===== src/rtl/chroma_pkg.sv =====
// chroma_pkg: shared constants and types for the chroma-key control block
package chroma_pkg;

   localparam logic [1:0] ADDR_CTRL   = 2'd0;
   localparam logic [1:0] ADDR_THG    = 2'd1;
   localparam logic [1:0] ADDR_STATUS = 2'd2;
   localparam logic [1:0] ADDR_KEYCNT = 2'd3;

   localparam int CTRL_VIDEO  = 0;
   localparam int CTRL_IMAGE  = 1;
   localparam int CTRL_COMMIT = 2;

   localparam logic [9:0] THG_RST_DEFAULT = 10'd512;

   typedef enum logic {
      ST_IDLE,
      ST_PENDING
   } commit_state_t;

endpackage


===== src/rtl/chroma_key_ctrl_frame_sync_det.sv =====
// frame_sync_det: registered start-of-frame pulse on the falling edge of active-low vsync
module frame_sync_det (
   input  logic clk,
   input  logic rst_n,
   input  logic vs,
   output logic sof
);

   logic vs_q;

   // previous vsync starts high so a low vsync out of reset counts as a frame start
   always_ff @(posedge clk or negedge rst_n) begin
      if (!rst_n) begin
         vs_q <= 1'b1;
         sof  <= 1'b0;
      end else begin
         vs_q <= vs;
         sof  <= ~vs & vs_q;
      end
   end

endmodule


===== src/rtl/chroma_key_ctrl.sv =====
// chroma_key_ctrl: staged keying settings committed at frame start, plus keyed-pixel and frame counters
module chroma_key_ctrl
   import chroma_pkg::*;
#(
   parameter int         CNT_W   = 20,
   parameter int         FRM_W   = 16,
   parameter logic [9:0] THG_RST = THG_RST_DEFAULT
) (
   input  logic        iCLK27,
   input  logic        iRST_N,
   input  logic [1:0]  iAddress,
   input  logic        iWrite,
   input  logic [31:0] iWriteData,
   input  logic        iRead,
   output logic [31:0] oReadData,
   input  logic        iVS,
   input  logic        iDVAL,
   input  logic        iKeyHit,
   output logic        oVideoEnable,
   output logic        oImageEnable,
   output logic [9:0]  oThG
);

   commit_state_t    state, state_nxt;
   logic             sof;
   logic             stg_video, stg_image;
   logic [9:0]       stg_thg;
   logic [CNT_W-1:0] run_cnt, key_cnt;
   logic [FRM_W-1:0] frm_cnt;
   logic             wr_ctrl, wr_thg, commit_wr, pending, apply, hit;
   logic [31:0]      rd_val;

   assign wr_ctrl   = iWrite && iAddress == ADDR_CTRL;
   assign wr_thg    = iWrite && iAddress == ADDR_THG;
   assign commit_wr = wr_ctrl && iWriteData[CTRL_COMMIT];
   assign pending   = state == ST_PENDING;
   assign hit       = iDVAL & iKeyHit;

   frame_sync_det u_sync (
      .clk   (iCLK27),
      .rst_n (iRST_N),
      .vs    (iVS),
      .sof   (sof)
   );

   // commit state register
   always_ff @(posedge iCLK27 or negedge iRST_N) begin
      if (!iRST_N) state <= ST_IDLE;
      else         state <= state_nxt;
   end

   // a commit applies only when already pending at frame start; a same-cycle COMMIT re-arms for the next frame
   always_comb begin
      apply     = pending & sof;
      state_nxt = commit_wr ? ST_PENDING : (apply ? ST_IDLE : state);
   end

   // software-visible staging copy
   always_ff @(posedge iCLK27 or negedge iRST_N) begin
      if (!iRST_N) begin
         stg_video <= 1'b0;
         stg_image <= 1'b0;
         stg_thg   <= THG_RST;
      end else begin
         if (wr_ctrl) begin
            stg_video <= iWriteData[CTRL_VIDEO];
            stg_image <= iWriteData[CTRL_IMAGE];
         end
         if (wr_thg) stg_thg <= iWriteData[9:0];
      end
   end

   // committed settings take the pre-write staging values on the apply cycle
   always_ff @(posedge iCLK27 or negedge iRST_N) begin
      if (!iRST_N) begin
         oVideoEnable <= 1'b0;
         oImageEnable <= 1'b0;
         oThG         <= THG_RST;
      end else if (apply) begin
         oVideoEnable <= stg_video;
         oImageEnable <= stg_image;
         oThG         <= stg_thg;
      end
   end

   // saturating keyed-pixel count per frame, latched at frame start; wrapping frame count
   always_ff @(posedge iCLK27 or negedge iRST_N) begin
      if (!iRST_N) begin
         run_cnt <= '0;
         key_cnt <= '0;
         frm_cnt <= '0;
      end else if (sof) begin
         key_cnt <= run_cnt;
         run_cnt <= CNT_W'(hit);
         frm_cnt <= frm_cnt + FRM_W'(1);
      end else if (hit && !(&run_cnt)) begin
         run_cnt <= run_cnt + CNT_W'(1);
      end
   end

   // register read mux
   always_comb begin
      rd_val = 32'd0;
      case (iAddress)
         ADDR_CTRL:   rd_val = {29'd0, pending, stg_image, stg_video};
         ADDR_THG:    rd_val = {22'd0, stg_thg};
         ADDR_STATUS: rd_val = {16'(frm_cnt), 15'd0, pending};
         ADDR_KEYCNT: rd_val = 32'(key_cnt);
      endcase
   end

   // one-cycle read latency; data holds until the next read
   always_ff @(posedge iCLK27 or negedge iRST_N) begin
      if (!iRST_N)    oReadData <= 32'd0;
      else if (iRead) oReadData <= rd_val;
   end

endmodule


===== config.mk =====
export PLATFORM = ihp-sg13g2
export DESIGN_NAME = chroma_key_ctrl
export DESIGN_NICKNAME = d
export VERILOG_FILES = /design/src/rtl/chroma_pkg.sv /design/src/rtl/chroma_key_ctrl_frame_sync_det.sv /design/src/rtl/chroma_key_ctrl.sv
export SDC_FILE = /design/constraint.sdc
export NUM_CORES = 1
export LEC_CHECK = 0
export ABC_AREA = 1
export CORE_MARGIN = 17
export CORE_UTILIZATION = 60
export CTS_CLUSTER_DIAMETER = 200
export DETAILED_ROUTE_END_ITERATION = 8
export DONT_BUFFER_PORTS = 1
export GPL_TIMING_DRIVEN = 0
export PLACE_DENSITY = 0.9
export SKIP_LAST_GASP = 1
export SYNTH_ARGS = -nofsm -noshare
export SYNTH_HDL_FRONTEND = slang
export SYNTH_SLANG_ARGS = --single-unit

===== constraint.sdc =====
create_clock -name iCLK27 -period 2 [get_ports iCLK27]
set_input_delay 0.2 -clock iCLK27 [delete_from_list [all_inputs] [get_ports iCLK27]]
set_output_delay 0.2 -clock iCLK27 [all_outputs]
set_load 0.005 [all_outputs]

# [Word-level counts from Yosys, hierarchy flattened]
# Cells that the tools add are included.
[classes] addsub=2 eq_ne=3 muxes=5 bitwise=4 reduce_logical=9
[ops] op="32-bit case mux with 4 select lines" count=1
[ops] op="20-bit 2-to-1 mux" count=2
[ops] op="20-bit by 1-bit adder with 20-bit output (second input constant)" count=1
[ops] op="20-bit AND reduction" count=1
[ops] op="16-bit by 1-bit adder with 16-bit output (second input constant)" count=1
[ops] op="2-bit equality test (second input constant)" count=2
[ops] op="1-bit logical AND" count=4
[ops] op="2-bit nonzero test" count=2
[ops] op="1-bit AND" count=3
[ops] op="2-bit by 1-bit equality test with 1-bit output (second input constant)" count=1
[ops] op="2-bit logical NOT" count=1
[ops] op="1-bit 2-to-1 mux" count=2
[ops] op="1-bit logical NOT" count=1
[ops] op="1-bit NOT" count=1
[totals] regBits=115 elab_cells=36

# [Logic depth before layout (Yosys ltp)]
# Gate-level depths: netlist (run 1).
[logic_depth] ltp_word=5 depth_mapped=14 mapped_depth_nobuf=13

# [Hierarchy]
# Synthesis (run 1) repeated with hierarchy kept, for this count alone.
[hier_totals] hier_cells=518 area_unflattened_um2=9093.2
[by_module_without_submodules] mod="chroma_key_ctrl" instances=1 cells_per_inst=514 area_per_inst_um2=8978.9
[by_module_without_submodules] mod="frame_sync_det" instances=1 cells_per_inst=4 area_per_inst_um2=114.3

# [Worst setup path after synthesis (run 1)]
# Ideal clock, no wire load.
[synth_timing] path_type="register to register" start="register run_cnt[0]" end="register run_cnt[4]" arrival_time_ns=1.720 required_time_ns=1.882 slack_ns=0.162 path_stages_with_launch=15 period_less_slack_ns=1.838 cell_sequence="dfrbpq_1 > nand2_2 > nor3_2 > nand4_1 > nor3_2 > nand4_1 > nor3_2 > nand3_1 > nor3_2 > nand3_1 > nand2_2 > buf_8 > buf_16 > nand3_1 > nand2_1"
[synth_via] elab_chain_len=4 elab_cells_between_ends=7 cone_classes="add/sub (1); mux (2); reduce/logical (4)"
[synth_lines] element="start: declaration" line="chroma_key_ctrl.sv:28" rtl="logic [CNT_W-1:0] run_cnt, key_cnt;"
[synth_lines] element="start signal: assignment" line="chroma_key_ctrl.sv:94" rtl="run_cnt <= CNT_W'(hit);"
[synth_lines] element="start signal: assignment" line="chroma_key_ctrl.sv:97" rtl="run_cnt <= run_cnt + CNT_W'(1);"
[synth_lines] element="branches (longest 4 deep; another with 20-bit by 1-bit adder with 20-bit output)"
# Several ways; the timed one is not identified. The select of a mux whose other input is x is not followed.
# A chain may end at the register's enable or synchronous reset.

# [Worst setup path in the final report (run 1)]
[layout_timing] start="register run_cnt[0]" end="register run_cnt[3]"
# Same word-level chain as after synthesis.

==> summary by stage, run 1 <==
Outcome
The flow ran to the end, but the final reports show violations. The checks that failed: max-fanout violations, negative setup slack.

Synth
The sequential fraction of the synthesis area is 0.6155. The netlist area before placement is 9154 um2. In this run the mean area of a mapped cell was 17.60 um2. The synthesized instance count is 520. The number of distinct library cells after synthesis is 25. Among all flip-flop cells after synthesis, the most frequent one is sg13g2_dfrbpq_1. After synthesis the netlist holds a flip-flop and latch count of 115. Synthesis produced a netlist with a net count of 561.

The warning count from the yosys run is 1.

Power and ir drop
The power density normalized to cell area is 549.9 nW/um2. Across the VDD grid, the largest voltage drop is 6.481 mV. The leakage power figure is 333.3 nW.

Drt
In this run the remaining antenna-violating nets after routing total 0. The detailed router placed 4694 vias in this run. For this block, the initial DRC count from the detailed router was 504. The total length of routed wires is 23120 um. The routed length per instance is 34.61 um. For this run, design rule violations remaining after detail routing come to 0.

The number of search-and-repair iterations in the first detailed-routing pass is 5. The vias per cell is 7.027.

Worst setup path
STA puts the critical path data required time at 2.31 ns. The kind of end point of the critical path is a flop. Along the worst path, the maximum fanout reaches 8. The critical path start-end classification is reg2reg. The worst setup path is launched from a flop. The data arrival time of the worst path is 2.48 ns.

Clocking
The number of buffers inserted during clock tree synthesis is 49. In this run the clock root is driven by a sg13g2_buf_4. The clock tree from TritonCTS is built. After clock tree synthesis, the clock-pin slew on the worst setup and hold paths is 0.04 ns. The clock insertion delay at the later pin of the skew report is 0.44 ns. The number of levels the H-tree was split into is 5.

The clock drives 115 sinks. No sink is reached through more buffers than the 3 on the longest clock path.

Floorplan
The number of tap cells added at floorplan is 0. The area of the core is 14860 um2. After floorplanning, the core was divided into 32 placement rows.

The initial standard-cell utilization of the core is 0.6158. The full die area is 24810 um2. The number of top-level pins is 85. The height of the chip is 157.5 um. The die is 157.5 um wide.

STA
Static timing analysis puts the maximum clock frequency at 461.2 MHz. Headroom to the max-slew limit came out at 0.8311. The number of max-fanout violations in the final report is 1.

Final hold analysis gives a worst-case slack of 0.01668 ns. Across all setup checks in the final design, the least slack found is -0.1681 ns. Between clock sinks in the finished design, the worst skew comes to 0.01963 ns. The number of hold-slack violations in the final timing report came to 0. The setup violation total in the final timing report is 18. The transition time of the tightest slew-check pin is 0.4234 ns. Setup repair after global routing could not meet its margin everywhere. The final period utilization is 1.084.

The final critical-path required period is 2.168 ns. The number of slew-limit violations in the final report is 0.

Place
The number of buffers added on ports is 0. The global placer's final weighted congestion is 0.4575. The post-DP HPWL is 11980 um.

Global routing
The all-layer global routing usage is 0.1207. The initial antenna violation count is 0. The first global-routing pass estimated 33080 um of wire. Entering global routing, the biggest net connects 55 pins. The global-route congestion overflow total is 0. The number of global-route vias before repair is 4501.

Flow run
The tool flagged a number of max-cap violations equal to 0.

Min path
The tightest min-delay check is of the in2reg type.

Final layout
Leaving out fill and tap cells, the most frequent cell in the layout is sg13g2_dfrbpq_1. In the final layout, the share of cells above drive strength 1 is 0.1377. At the end of the flow the core is filled with cells to 0.7460. The top cell types in the final layout, fill and taps aside, are 111 x sg13g2_dfrbpq_1, 82 x sg13g2_buf_1, 75 x sg13g2_inv_1. The filler cells instantiated in the layout total 529.

0 antenna diodes ended up in the layout. Registers take 5641 um2. The area growth from synthesis to layout is 21.13%.

The multi-input combinational cells in the finished layout cover a total of 2972 um2. The number of nets at the end of the flow is 698.
==> what timing repair did <==
item | CTS | global route
setup buffers | 47 | 5
resized for setup | 27 | 13
endpoints found under the setup margin | 20 | 22
endpoints found under the hold margin | 53 | 0
pin swaps | 19 | 15
hold buffers | 15 | 0
==> final timing paths <==
check,from,endpoint,slack [ns],depth (start not counted)
worst max-delay path,run_cnt[0],run_cnt[3],-0.17,18
min in group asynchronous,iRST_N,run_cnt[16],0.45,2
worst max register to register,run_cnt[0],run_cnt[3],-0.17,18
max in group asynchronous,iRST_N,oThG[9],0.98,4
worst min register to register,u_sync.vs_q,u_sync.sof,0.23,1
worst min-delay path,iWrite,stg_thg[0],0.02,3
==> cell type report <==
type | count | area share
plain buffers | 25 | 0.02438
clock buffers | 49 | 0.07724
clock inverters | 13 | 0.006382
inverters | 65 | 0.03338
multi-input cells | 315 | 0.2680
flip-flops and latches | 115 | 0.5088
repair buffers | 86 | 0.08182
==> power breakdown <==
part           internal (W)  switching (W)
sequential          0.00348       0.000166
clock               0.00121       0.000775
combinational      0.000189       0.000283
total               0.00487        0.00123
==> flip-flops by register name (all words and copies together) (netlist names) <==
name and count:
oReadData 32, u_sync.vs_q 1, stg_video 1, stg_image 1, key_cnt 20, run_cnt 20, stg_thg 10, oVideoEnable 1
u_sync.sof 1, oImageEnable 1, oThG 10, frm_cnt 16, pending 1
==> synth_stat cells (all sizes together) (4+ instances only) <==
| cell | instances | area (um2) |
|---|---|---|
| nor2 | 57 | 413.7 |
| nor2b | 4 | 36.29 |
| xnor2 | 7 | 101.6 |
| mux2 | 15 | 274.0 |
| a21oi | 34 | 308.4 |
| buf | 25 | 261.3 |
| dfrbpq | 115 | 5634 |
| nor3 | 23 | 237.7 |
| xor2 | 5 | 72.58 |
| a22oi | 16 | 173.6 |
| nand2 | 73 | 537.1 |
| inv | 65 | 357.4 |
| o21ai | 34 | 308.4 |
| nand3 | 43 | 390.1 |
==> layer usage <==
metal   wire length (um)  up-vias  GRT usage
Metal1                 -     2098          -
Metal2             11310     2187     0.3284
Metal3              8199      403     0.1468
Metal4              3579        6    0.03249
Metal5                37        -          0
==> critical path, stage by stage, from the launching register on <==
cell and delay [ns]:
sg13g2_dfrbpq_2 0.20, sg13g2_nand2_2 0.09, sg13g2_nor3_2 0.12, sg13g2_nand4_1 0.10, sg13g2_buf_2 0.11, sg13g2_nor3_2 0.10, sg13g2_nand4_1 0.17, sg13g2_nor3_2 0.13
sg13g2_nand3_1 0.14, sg13g2_buf_2 0.12, sg13g2_nor3_2 0.11, sg13g2_nand3_1 0.13, sg13g2_nand2_2 0.07, sg13g2_buf_8 0.09, sg13g2_buf_16 0.07, sg13g2_buf_16 0.07
sg13g2_buf_16 0.07, sg13g2_nand3_1 0.11, sg13g2_nand2_1 0.05
==> per-stage QoR <==
step | setup WS, ns | TNS [ns] | instance area (um2) | total power (W) | std cells
6_report | -0.1681 | -2.314 | 11090 | 0.006097 | 668
5_1_grt | -0.2492 | -3.956 | 11090 | 0.006272 | 668
4_1_cts | -0.1125 | -1.484 | 10920 | 0.005960 | 655
3_5_place_dp | -0.7253 | -9.693 | 9335 | 0.003973 | 545
3_3_place_gp | -0.1112 | -1.639 | 9154 | 0.003918 | 520
2_1_floorplan | 0.1621 | 0 | 9154 | 0.003835 | 520
==> cell families after synthesis <==
kind of cell,after synthesis,synth area share
buf+inv,90,0.06760
compound gates,85,0.08795
xor+xnor,12,0.01903
flops,115,0.6155
mux,15,0.02993
simple gates,203,0.1800
Note: power is estimated with default switching activity, not from simulation.
==> run 2, diff against run 1 <==
--- a/config.mk
+++ b/config.mk
@@ -5,7 +5,7 @@
 export SDC_FILE = /design/constraint.sdc
 export NUM_CORES = 1
 export LEC_CHECK = 0
-export ABC_AREA = 1
+export ABC_AREA = 0
 export CORE_MARGIN = 17
 export CORE_UTILIZATION = 60
 export CTS_CLUSTER_DIAMETER = 200
==> constraint.sdc (replaced) <==
create_clock -name iCLK27 -period 2.7 [get_ports iCLK27]
set_input_delay 0.27 -clock iCLK27 [delete_from_list [all_inputs] [get_ports iCLK27]]
set_output_delay 0.27 -clock iCLK27 [all_outputs]
set_load 0.005 [all_outputs]
==> run 2 against run 1 <==
The run ends with negative hold slack, max-fanout violations unresolved. Worst hold slack lost 0.053 ns. Final area is 6.2% lower. Highest routed layer unchanged. Non-clock buffer count is 52 lower. Synthesized cell count is 15% lower. Critical endpoint is now frm_cnt[14]. Sequential power down 26%. Register-to-register slack gained 1.3 ns. Largest power group unchanged. Area after synthesis decreased by 0.40%. Die area down 0.31%.
==> summary by stage, run 2 <==
Outcome
Status: finished, violations left (unchanged). Violated checks: negative hold slack, max-fanout violations (was max-fanout violations, negative setup slack).

Clocking
The clock transition at the registers of the reported paths is 0.04 ns (about the same). The buffer type at the clock tree root is sg13g2_buf_4 (unchanged). The number of buffers on the longest clock path came to 3 (unchanged). The post-CTS repair timing setup buffer count is 0 (was 47). The number of levels the H-tree was split into is 5 (unchanged). The clock tree from TritonCTS was built (unchanged). The clock insertion delay at the later pin of the skew report is 0.44 ns (about the same). The number of buffers inserted during clock tree synthesis came to 49 (unchanged). The clock sink count is 115 (unchanged).

Worst setup path
The length in cells of the worst reg-to-reg path is 5 (was 18). The kind of end point of the critical path is a flop (unchanged). The reg-to-reg setup timing slack came to 1.16 ns (was -0.17 ns).

The critical path start-end classification is reg2reg (unchanged). The endpoint required time on the critical path is 2.99 ns (was 2.31 ns). The slowest stage cell on the critical path was sg13g2_nand4_1 (was sg13g2_dfrbpq_2). The kind of start point of the critical path is a flop (unchanged). The launch point of the worst reg-to-reg path is frm_cnt[0] (was run_cnt[0]). The endpoint of the worst-slack reg-to-reg timing path was frm_cnt[14] (was run_cnt[3]). The cell seen most often among critical-path stages is sg13g2_nand4_1 (was sg13g2_nor3_2). The largest stage delay on the critical path was 0.34 ns (was 0.20 ns). The data arrival time of the worst path came to 1.83 ns (was 2.48 ns). Critical path, cell by cell: nand4_1 > nor3_2 > buf_1 > nand4_1 > xnor2_1 (was nand2_2 > nor3_2 > nand4_1 > buf_2 > nor3_2 > nand4_1 > nor3_2 > nand3_1 > buf_2 > nor3_2 > nand3_1 > nand2_2 > buf_8 > buf_16 > buf_16 > buf_16 > nand3_1 > nand2_1). The maximum fanout along the worst path was 8 (unchanged).

STA
The final period utilization was 0.5704 (was 1.084). The final critical-path required period is 1.540 ns (was 2.168 ns). The number of slew-limit violations in the final report came to 0 (unchanged). The setup slack of the critical path after layout is 1.160 ns (was -0.1681 ns). The remaining max-slew budget at the tightest pin is 0.8360 (was 0.8311).

The number of hold-slack violations in the final timing report is 51 (was 0). The setup violation total in the final timing report is 0 (was 18). The transition time of the tightest slew-check pin is 0.4112 ns (was 0.4234 ns). The aggregate negative setup slack is 0 ns (was -2.314 ns). The final worst hold slack is -0.03671 ns (was 0.01668 ns).

The peak clock frequency supported by timing came to 649.3 MHz (was 461.2 MHz). The worst-case clock skew is 0.01188 ns (was 0.01963 ns). The number of max-fanout violations in the final report is 1 (unchanged).

RSZ-0062 raised after global routing: no (was yes).

Global routing
The initial antenna violation count is 0 (unchanged). The all-layer global routing usage was 0.1145 (was 0.1207). The first-pass GRT wire length is 31130 um (was 33080 um). The number of global-route vias before repair was 3920 (was 4501). The global-route congestion overflow total was 0 (unchanged). The maximum number of pins on one net before global-route repair was 116 (was 55).

Synth
The mean cell area of the mapped netlist is 20.72 um2 (was 17.60 um2). The net count after synthesis was 481 (was 561). The largest area contributor in the netlist is sg13g2_dfrbpq_1 (unchanged). The dominant synthesized flop cell is sg13g2_dfrbpq_1 (unchanged). The sequential fraction of the synthesis area is 0.6179 (was 0.6155). The warning count from the yosys run is 1 (unchanged). The cell with the most instances after synthesis was sg13g2_dfrbpq_1 (unchanged). The number of distinct library cells after synthesis was 26 (was 25). Main area contributors after synthesis: sg13g2_dfrbpq_1 62%, sg13g2_mux2_1 10%, sg13g2_a21oi_1 3.2%, sg13g2_o21ai_1 2.5%, sg13g2_inv_1 2.0% (was sg13g2_dfrbpq_1 62%, sg13g2_nand2_1 5.6%, sg13g2_nor2_1 4.5%, sg13g2_nand3_1 4.3%, sg13g2_inv_1 3.7%). Leading cell types by count after synthesis: 115 x sg13g2_dfrbpq_1, 51 x sg13g2_mux2_1, 34 x sg13g2_inv_1 (was 115 x sg13g2_dfrbpq_1, 71 x sg13g2_nand2_1, 63 x sg13g2_inv_1). The portion of synthesized cell area occupied by the leading cell type is 0.6179 (was 0.6155). The netlist area before placement was 9117 um2 (was 9154 um2). The synthesized instance count is 440 (was 520). The synthesis-stage register bit count was 115 (unchanged).

Final layout
Largest registers: oReadData x32, key_cnt x20, run_cnt x20 (unchanged). The largest register by flop count is oReadData (unchanged). Commonest cells after routing, fill and taps aside: 115 x sg13g2_dfrbpq_1, 51 x sg13g2_mux2_1, 47 x sg13g2_inv_1 (was 111 x sg13g2_dfrbpq_1, 82 x sg13g2_buf_1, 75 x sg13g2_inv_1).

The fraction of layout cells with a size suffix above 1 is 0.1180 (was 0.1377). The flip-flop count of the largest register after layout is 32 (unchanged). The leading cell type in the layout, fill and taps excluded is sg13g2_dfrbpq_1 (unchanged).

The filler cell count in the final layout is 521 (was 529). The final standard cell utilization of the core came to 0.7000 (was 0.7460). The number of nets at the end of the flow is 564 (was 698).

The antenna diode count is 0 (unchanged). The synthesis-to-layout area growth is 14.11% (was 21.13%). The filler-free cell count of the finished design is 534 (was 668).

Floorplan
The initial standard-cell utilization of the core is 0.6134 (was 0.6158). The number of top-level pins came to 85 (unchanged). The die boundary width is 157.3 um (was 157.5 um).

The height of the chip is 157.3 um (was 157.5 um). The full die area is 24730 um2 (was 24810 um2). The count of standard-cell rows is 32 (unchanged). The number of tap cells added at floorplan was 0 (unchanged). The area of the core is 14860 um2 (unchanged).

Place
The number of buffers added on ports came to 0 (unchanged). The post-DP HPWL came to 11060 um (was 11980 um). The cell count after placement came to 458 (was 545). The setup slack at placement came to 1.235 ns (was -0.7253 ns).

The global placer's final weighted congestion is 0.4512 (was 0.4575).

Power and ir drop
The largest voltage drop on the vdd net is 7.828 mV (was 6.481 mV). The power density normalized to cell area is 423.0 nW/um2 (was 549.9 nW/um2). The leakage power figure is 373.0 nW (was 333.3 nW).

Drt
The number of search-and-repair iterations in the first detailed-routing pass is 4 (was 5). The vias per cell is 7.755 (was 7.027). The via count is 4141 (was 4694). The final routed DRC violation total is 0 (unchanged).

The number of nets with antenna violations after detailed routing is 0 (unchanged). The routed length per instance was 38.72 um (was 34.61 um). The total length of routed wires is 20670 um (was 23120 um). The initial detailed-routing violation count is 439 (was 504).

Min path
The class of the most critical hold timing path is in2async (was in2reg).

Flow run
The max capacitance violation total came to 0 (unchanged).
## run 2: critical path: cells and delay by family (launching register included)
| kind | cells | cell delay (ns) |
|---|---|---|
| buf+inv | 1 | 0.21 |
| flops | 1 | 0.24 |
| xor+xnor | 1 | 0.17 |
| simple gates | 3 | 0.78 |
## run 2: power breakdown
part | total, W | switching [W] | internal (W)
clock | 0.00148 | 0.000587 | 0.000895
sequential | 0.00269 | 0.000132 | 0.00256
combinational | 0.000227 | 0.000106 | 0.000121
total | 0.00440 | 0.000825 | 0.00358
## run 2: cell families after synthesis
kind of cell              synth area share
buffers and inverters              0.04597
xor gates and xnor gates           0.02547
and+or+nand+nor                     0.1304
muxes                               0.1057
DFF                                 0.6179
AOI/OAI and AO/OA                  0.07457
## run 2: cell type report
| type | count | area [um2] | area share |
|---|---|---|---|
| multi-input combinational | 264 | 3065 | 0.2946 |
| clock inverter | 13 | 70.76 | 0.006802 |
| inverter | 34 | 185.1 | 0.01779 |
| timing repair buffer | 32 | 359.3 | 0.03453 |
| clock buffer | 49 | 856.4 | 0.08232 |
| sequential | 115 | 5634 | 0.5415 |
| buffer | 27 | 234.1 | 0.02250 |
## run 2: per-layer routing
metal	vias up	global-route usage	wire length, um
Metal1	1812	-	-
Metal2	2021	0.3297	10850
Metal3	306	0.1412	7688
Metal4	2	0.01052	2119
Metal5	-	0	17
## run 2: through the flow
step                total power (W)  cell area, um2
floorplan                  0.002803            9117
global placement           0.002860            9117
detailed placement         0.002888            9248
CTS                        0.004338           10350
global route               0.004503           10400
finish                     0.004401           10400
## run 2: worst max path at each step
stage	from	endpoint	slack, ns	depth (start not counted)
floorplan	iKeyHit	run_cnt[15]	1.52	5
global placement	iKeyHit	run_cnt[15]	1.40	5
CTS	run_cnt[1]	run_cnt[15]	1.28	6
finish	frm_cnt[0]	frm_cnt[14]	1.16	5
detailed placement	iKeyHit	run_cnt[15]	1.24	6
global route	frm_cnt[0]	frm_cnt[14]	1.02	5
## run 2: repair_timing
action                                 4_1_cts  5_1_grt
hold buffers                                11        3
endpoints found under the hold margin       15        7
resized for setup                            0        0
setup endpoints to repair                    0        0
